### config.mk
export PLATFORM = ihp-sg13g2
export DESIGN_NAME = prog_loader
export DESIGN_NICKNAME = d
export VERILOG_FILES = /design/src/rtl/prog_loader_pkg.sv /design/src/rtl/prog_loader.sv
export SDC_FILE = /design/constraint.sdc
export NUM_CORES = 1
export LEC_CHECK = 0
export ABC_CLOCK_PERIOD_IN_PS = 980
export BUFFER_PORTS_ARGS = -buffer_cell sg13g2_buf_2
export CAP_MARGIN = 20
export CORE_MARGIN = 17
export CORE_UTILIZATION = 49
export CTS_CLUSTER_DIAMETER = 80
export DETAILED_ROUTE_END_ITERATION = 10
export GPL_TIMING_DRIVEN = 0
export PLACE_DENSITY_LB_ADDON = 0.15
export SLEW_MARGIN = 20
export SYNTH_ARGS = -nofsm -noshare
export SYNTH_HDL_FRONTEND = slang
export SYNTH_SLANG_ARGS = --single-unit
### constraint.sdc
create_clock -name Clk -period 0.98 [get_ports Clk]
set_input_delay 0.147 -clock Clk [delete_from_list [all_inputs] [get_ports Clk]]
set_output_delay 0.147 -clock Clk [all_outputs]
set_load 0.005 [all_outputs]
### src/rtl/prog_loader_pkg.sv
// Shared types and defaults for the program loader and the core top level
// that consumes its instruction-memory write port.
package prog_loader_pkg;

  localparam int unsigned PL_IW    = 9;
  localparam int unsigned PL_AW    = 6;
  localparam int unsigned PL_DEPTH = 64;

  localparam logic [PL_IW-1:0] PL_FILL_WORD = 9'h000;

  typedef enum logic [1:0] {
    IDLE,
    LOAD,
    FILL,
    DONE
  } loader_state_t;

endpackage

### src/rtl/prog_loader.sv
// Streams machine-code words into instruction memory while holding the core in reset,
// optionally pads the remainder with a fill word, then releases the core.
module prog_loader
  import prog_loader_pkg::*;
#(
  parameter int unsigned    IW        = PL_IW,
  parameter int unsigned    AW        = PL_AW,
  parameter int unsigned    DEPTH     = PL_DEPTH,
  parameter bit             FILL_EN   = 1'b1,
  parameter logic [IW-1:0]  FILL_WORD = IW'(PL_FILL_WORD)
) (
  input  logic          Clk,
  input  logic          Reset,
  input  logic          start,
  input  logic          in_valid,
  input  logic [IW-1:0] in_word,
  input  logic          in_last,
  output logic          in_ready,
  output logic          wr_en,
  output logic [AW-1:0] wr_addr,
  output logic [IW-1:0] wr_data,
  output logic          core_reset,
  output logic          loaded,
  output logic [AW:0]   word_count,
  output logic          overflow
);

  localparam logic [AW-1:0] LastAddr = AW'(DEPTH - 1);
  localparam logic [AW-1:0] AddrOne  = AW'(1);
  localparam logic [AW:0]   CntOne   = (AW + 1)'(1);

  loader_state_t r_state;
  logic [AW-1:0] r_addr;
  logic          r_wr_en;
  logic [AW-1:0] r_wr_addr;
  logic [IW-1:0] r_wr_data;
  logic          r_core_reset;
  logic          r_loaded;
  logic [AW:0]   r_word_count;
  logic          r_overflow;

  logic w_in_ready;
  logic w_hs;
  logic w_at_end;
  logic w_go_fill;

  always_comb begin
    w_in_ready = (r_state == LOAD);
    w_hs       = in_valid & w_in_ready;
    w_at_end   = (r_addr == LastAddr);
    w_go_fill  = FILL_EN & in_last & ~w_at_end;
  end

  always_ff @(posedge Clk or posedge Reset) begin
    if (Reset) begin
      r_state      <= IDLE;
      r_addr       <= '0;
      r_wr_en      <= 1'b0;
      r_wr_addr    <= '0;
      r_wr_data    <= '0;
      r_core_reset <= 1'b1;
      r_loaded     <= 1'b0;
      r_word_count <= '0;
      r_overflow   <= 1'b0;
    end else begin
      r_wr_en <= 1'b0;
      unique case (r_state)
        IDLE: begin
          if (start) begin
            r_state      <= LOAD;
            r_addr       <= '0;
            r_word_count <= '0;
            r_overflow   <= 1'b0;
          end
        end
        LOAD: begin
          if (w_hs) begin
            r_wr_en      <= 1'b1;
            r_wr_addr    <= r_addr;
            r_wr_data    <= in_word;
            r_word_count <= r_word_count + CntOne;
            // Address saturates at the last location; leaving LOAD is forced there.
            if (!w_at_end) begin
              r_addr <= r_addr + AddrOne;
            end
            if (in_last || w_at_end) begin
              r_state    <= w_go_fill ? FILL : DONE;
              r_overflow <= ~in_last;
            end
          end
        end
        FILL: begin
          r_wr_en   <= 1'b1;
          r_wr_addr <= r_addr;
          r_wr_data <= FILL_WORD;
          if (w_at_end) begin
            r_state <= DONE;
          end else begin
            r_addr <= r_addr + AddrOne;
          end
        end
        DONE: begin
          // Release lags entry by one cycle so the final write lands before fetch.
          if (start) begin
            r_state      <= LOAD;
            r_addr       <= '0;
            r_word_count <= '0;
            r_overflow   <= 1'b0;
            r_core_reset <= 1'b1;
            r_loaded     <= 1'b0;
          end else begin
            r_core_reset <= 1'b0;
            r_loaded     <= 1'b1;
          end
        end
        default: r_state <= IDLE;
      endcase
    end
  end

  assign in_ready   = w_in_ready;
  assign wr_en      = r_wr_en;
  assign wr_addr    = r_wr_addr;
  assign wr_data    = r_wr_data;
  assign core_reset = r_core_reset;
  assign loaded     = r_loaded;
  assign word_count = r_word_count;
  assign overflow   = r_overflow;

endmodule

Word-level counts from Yosys, hierarchy flattened

Cells that the tools add are included.

Logic and storage cells: 58
Output and inout bits: 27
Register bits: 34
Bits of input ports: 14

Reductions and logical operators: 10
Bitwise logic cells: 4
Multiplexer cells: 25
Add/subtract/negate cells: 2
Eq/ne operators: 8

Operators with widths:

| kind                                           | number |
|---|---|
| 2-to-1 mux 6 bit                               | 4 |
| one-hot mux 6 bit (3 select lines)             | 1 |
| one-hot mux 9 bit (2 select lines)             | 1 |
| 2-to-1 mux 7 bit                               | 2 |
| one-hot mux 7 bit (2 select lines)             | 1 |
| one-hot mux 6 bit (2 select lines)             | 1 |
| 2-to-1 mux 9 bit                               | 1 |
| 2-to-1 mux 2 bit                               | 4 |
| AND reduction 4 bit                            | 2 |
| adder 7 x 1 -> 7 bit (second input constant)   | 1 |
| 2-to-1 mux 1 bit                               | 7 |
| adder 6 x 1 -> 6 bit (second input constant)   | 1 |
| == test 6 bit (second input constant)          | 1 |
| != test 2 x 1 -> 1 bit (second input constant) | 3 |
| one-hot mux 2 bit (3 select lines)             | 1 |
| == test 2 bit (second input constant)          | 2 |
| one-hot mux 1 bit (2 select lines)             | 2 |
| AND reduction 2 bit                            | 2 |
| nonzero test 2 bit                             | 2 |
| AND reduction 3 bit                            | 1 |
| bitwise AND 1 bit                              | 2 |
| == test 2 x 1 -> 1 bit (second input constant) | 1 |
| logical NOT 2 bit                              | 1 |
| != test 2 bit (second input constant)          | 1 |
| other kinds (3)                                | 4 |

Depth between registers and ports, before layout

Depth after elaboration: 7
Mapped depth: 6
Gate-level depth less buffers: 5

Worst setup path before layout

OpenSTA, ideal clock, no wires.

Path type: register to register
From: register r_word_count[0] (netlist: word_count[0])
To: register r_word_count[5] (netlist: word_count[5])
Path buffers: 0
Clock period less this slack: 892 ps
Setup time: 119 ps
Data required time: 861 ps
Arrival: 774 ps
Setup slack: 88 ps
Stages on the path, launching flop included: 5
Cells stage by stage: dfrbpq_1 -> nand4_1 -> o21ai_1 -> nand2_1 -> a21o_1

Word-level cells in the longest chain between the ends: 3

RTL lines:

| what                               | RTL line          | source |
|---|---|---|
| from (decl)                        | prog_loader.sv:39 | `logic [AW:0] r_word_count;` |
| from (signal assigned)             | prog_loader.sv:81 | `r_word_count <= r_word_count + CntOne;` |
| adder 7 x 1 -> 7 bit               | prog_loader.sv:81 |  |
| 2-to-1 mux 7 bit                   | prog_loader.sv:77 | `if (w_hs) begin` |
| one-hot mux 7 bit (2 select lines) | prog_loader.sv:67 | `unique case (r_state)` |

No other way between the ends. The select of a mux whose other input is x is not followed.
A chain may end at the register's enable or synchronous reset.

Worst setup path in the final report

From: register r_state[0]
To: register r_addr[0]

Word-level cells in the longest chain between the ends: 4
Elaborated cells on any way between the ends: 10
Classes of those cells: 5 x eq/ne; 1 x mux; 1 x bitwise; 3 x reduce/logical

RTL lines:

| what                                                           | RTL line                             | source |
|---|---|---|
| from (decl)                                                    | prog_loader.sv:32                    | `loader_state_t r_state;` |
| from (signal assigned)                                         | prog_loader.sv:87                    | `r_state <= w_go_fill ? FILL : DONE;` |
| == test 2 x 1 -> 1 bit (tied with other cells)                 | prog_loader.sv:48, prog_loader.sv:67 |  |
| bitwise AND 1 bit / OR reduction 2 bit (equally long branches) | n/a                                  |  |
| != test 2 x 1 -> 1 bit (no source line)                        | n/a                                  |  |
| AND reduction 2 bit (no source line)                           | n/a                                  |  |
| to (signal assigned)                                           | prog_loader.sv:84                    | `r_addr <= r_addr + AddrOne;` |
| to (signal assigned)                                           | prog_loader.sv:99                    | `r_addr <= r_addr + AddrOne;` |
| to (decl)                                                      | prog_loader.sv:33                    | `logic [AW-1:0] r_addr;` |

Parallel ways exist; a longest one is shown, timed or not.

==> results.py <==
metrics = {
    "status": {
        "status": "complete, but fails checks",
        "violations": "setup timing",
    },
    "timing": {
        "slew_violations": 0,
        "drv_fanout": 0,
        "finalSetupViolCount": 3,
        "period_share_pct": 101.6,
        "worst_pin_slew_ns": 0.2343,
        "setup_tns_ns": -0.02898,
        "fin_crit_ns": 0.9958,
        "slew-limit-headroom_pct": 90.65,
        "fin_skew_ns": 0.006275,
        "worst_slack_ns": -0.01577,
        "fmax_ghz": 1.004,
        "rsz0062_at_grt": "true",
        "hold_viol": 0,
    },
    "cells_and_area": {
        "antenna_cells": 0,
        "design_area_um2": 4073,
        "postLayoutCoreUtil_pct": 68.03,
        "final_nets": 283,
        "area_delta_synth_final_pct": 30.83,
        "layout-drive-gt1-share_pct": 29.30,
        "fillers": 293,
    },
    "synth": {
        "syn_area_um2": 3114,
        "ys.flop_type": "dfrbpq_1",
        "synthesis.nets": 204,
        "yosys.cell_types.count": 30,
        "syn_avg_cell_area_um2": 16.39,
        "netlist_instances": 190,
        "yosysWarnings": 1,
        "synth.ff_latch_count": 34,
        "yosysSeqAreaShare_pct": 53.50,
    },
    "run": {
        "maxCapViolCount": 0,
    },
    "drt": {
        "drt_iter0_drc": 116,
        "first_pass_iters": 4,
        "ant_nets": 0,
        "routed_wl_um": 6526,
        "highest_layer": "Metal4",
        "vias": 1630,
        "dr_wl_metal3_um": 2554,
        "wire_per_inst_um": 23.90,
        "post-route-drc-count": 0,
        "wl_metal2_um": 3611,
        "dr_wl_metal4_um": 360,
        "viasPerCell": 5.971,
    },
    "critical_path": {
        "critPathArrivalTime_ns": 1.10,
        "r2r_start": "r_state[0]$_DFFE_PP0P_",
        "critPathKind": "reg -> reg",
        "critPathMaxStageDelay_ns": 0.20,
        "crit_required_ns": 1.08,
        "critPathCaptureType": "flip-flop",
        "cp-start-kind": "flip-flop",
        "rr_worst_depth": 6,
        "slowest_stage": "dfrbpq_2",
        "crit_chain": "buf_8 > buf_16 > xnor2_1 > and2_2 > nor2_2 > mux2_1",
        "cp_max_fo": 8,
        "critical_path.startpoint": "r_state[0]$_DFFE_PP0P_",
    },
    "die": {
        "initial_core_util_pct": 52.00,
        "design.die.area_um2": 12930,
        "core_area_um2": 5988,
        "fp.dieW_um": 113.7,
        "io_pins": 41,
        "num_rows": 20,
        "die_h_um": 113.7,
        "num_tap_cells": 0,
    },
    "global_route": {
        "grt_usage_pct": 7.064,
        "antenna_found_initial": 0,
        "grt_pass1_vias": 1577,
        "grt_max_degree": 9,
        "grt_pass1_wl_um": 9936,
        "overflow": 0,
    },
    "clock_tree": {
        "cts_num_sinks": 34,
        "cts_tree": "built",
        "clock_latency_ns": 0.22,
        "cts_hold_buf": 0,
        "numCtsBuffers": 9,
        "clk_pin_slew_ns": 0.04,
        "clk_path_buf_depth": 2,
        "htree_levels": 3,
        "cts-root-buf": "buf_4",
    },
    "pwr": {
        "power.leakage_nw": 146.7,
        "peakVddDrop_uv": 14690,
        "p_per_area_nw_per_um2": 1320,
    },
    "placement": {
        "io_buffers": 40,
        "place_hpwl_um": 4629,
        "gp_congestion": 0.5353,
        "dpl_cell_area_um2": 3578,
    },
    "min_path": {
        "hold_path_depth": 3,
        "hp-start": "in_last",
        "min_path_type": "in -> reg",
    },
}
==> sequential cells by signal (all words and copies together) (netlist names) <==
signal      cells
wr_data         9
word_count      7
r_addr          6
wr_addr         6
r_state         2
core_reset      1
loaded          1
overflow        1
wr_en           1
==> synth_stat cells (2+ instances only) <==
library cell	count	share of area [%]
nand2_1	36	8.4
dfrbpq_1	34	54
o21ai_1	19	5.5
inv_1	17	3.0
a21oi_1	11	3.2
a22oi_1	9	3.1
nor2_1	7	1.6
mux2_1	6	3.5
nor3_1	6	1.7
a21o_1	5	2.0
and2_1	5	1.5
nand2b_1	5	1.5
buf_1	4	0.93
nand3_1	3	0.87
a221oi_1	2	0.93
and3_1	2	0.82
buf_2	2	0.58
buf_8	2	1.5
nand4_1	2	0.70
nor2b_1	2	0.58
nor4_1	2	0.70
==> per-stage QoR <==
| step | power [mW] | hold slack [ns] | std cells | worst slack [ns] |
|---|---|---|---|---|
| after CTS | 5.049 | 0.1382 | 269 | 0.005155 |
| after global placement | 3.986 | 0.2725 | 230 | -0.2428 |
| final | 5.376 | 0.1434 | 273 | -0.01577 |
| after floorplan | 3.548 | 0.2283 | 190 | 0.03551 |
| after global routing | 5.661 | 0.1294 | 273 | -0.04698 |
| after detailed placement | 4.125 | 0.2758 | 244 | -0.2035 |
==> layout by cell type, fill, tap and decap left out <==
cell       n
mux2_2     1
nor4_1     2
nand3_1    3
buf_8      5
inv_4      1
or2_1      1
a21oi_1    8
nor3_1     4
mux2_1     6
xnor2_1    1
and3_2     1
buf_4     12
nand2_1   35
and2_2     3
a21o_1     5
buf_1     24
dfrbpq_1  31
inv_1     22
nand2_2    1
inv_2      1
o21ai_1   19
nand4_1    2
buf_2     42
a21oi_2    4
a221oi_1   2
nor2_1     6
nor2_2     1
nor2b_1    2
nor3_2     2
a22oi_1    9
dfrbpq_2   3
and4_1     1
and3_1     1
nand3b_1   1
buf_16     3
and2_1     3
nand2b_1   5
==> where the power goes <==
group,internal [mW],switching [mW]
Sequential,2.42,0.179
Combinational,1.10,0.971
Clock,0.355,0.345
Total,3.88,1.49
==> what timing repair did <==
item                                    CTS  global route
cloned                                    0             0
pin swaps                                 3             6
setup buffers                            10             5
gates resized for setup                  15            23
endpoints found under the setup margin   29            19
==> worst paths after layout <==
check / slack (ns) / endpoint
max: -0.02 / r_addr[0]$_DFFE_PP0P_
min in group asynchronous: 0.31 / wr_addr[1]$_DFFE_PP0P_
min reg2reg: 0.28 / wr_addr[1]$_DFFE_PP0P_
max in group asynchronous: 0.11 / loaded$_DFFE_PP0P_
min: 0.14 / overflow$_DFFE_PP0P_
max reg2reg: -0.02 / r_addr[0]$_DFFE_PP0P_
==> cells by family after synthesis <==
logic type | count (synthesis) | share of synthesized area [%]
compound gates | 47 | 15.32
xor+xnor | 1 | 0.4663
buf+inv | 27 | 6.702
flops | 34 | 53.50
mux | 7 | 4.138
simple gates | 74 | 19.87
==> area by class of cell <==
cell class	instances	area [um2]	share of cell area, %
clock inverter	6	32.66	0.8018
sequential	34	1671	41.02
multi-input combinational	129	1281	31.45
clock buffer	9	130.6	3.207
timing repair buffer	69	736.6	18.08
inverter	18	105.2	2.584
buffer	8	116.1	2.851
==> worst max-delay path, delay by kind of cell (launching register included) <==
family,cells,cell delay [ns]
DFF,1,0.20
xor gates and xnor gates,1,0.20
and+or+nand+nor,2,0.21
buffers and inverters,2,0.15
muxes,1,0.11
==> routing by layer <==
metal | track usage [%] | vias up
Metal1 | - | 835
Metal5 | 0 | -
Metal4 | 0.1861 | 0
Metal2 | 19.05 | 746
Metal3 | 10.13 | 49
Note: power is estimated with default switching activity, not from simulation.
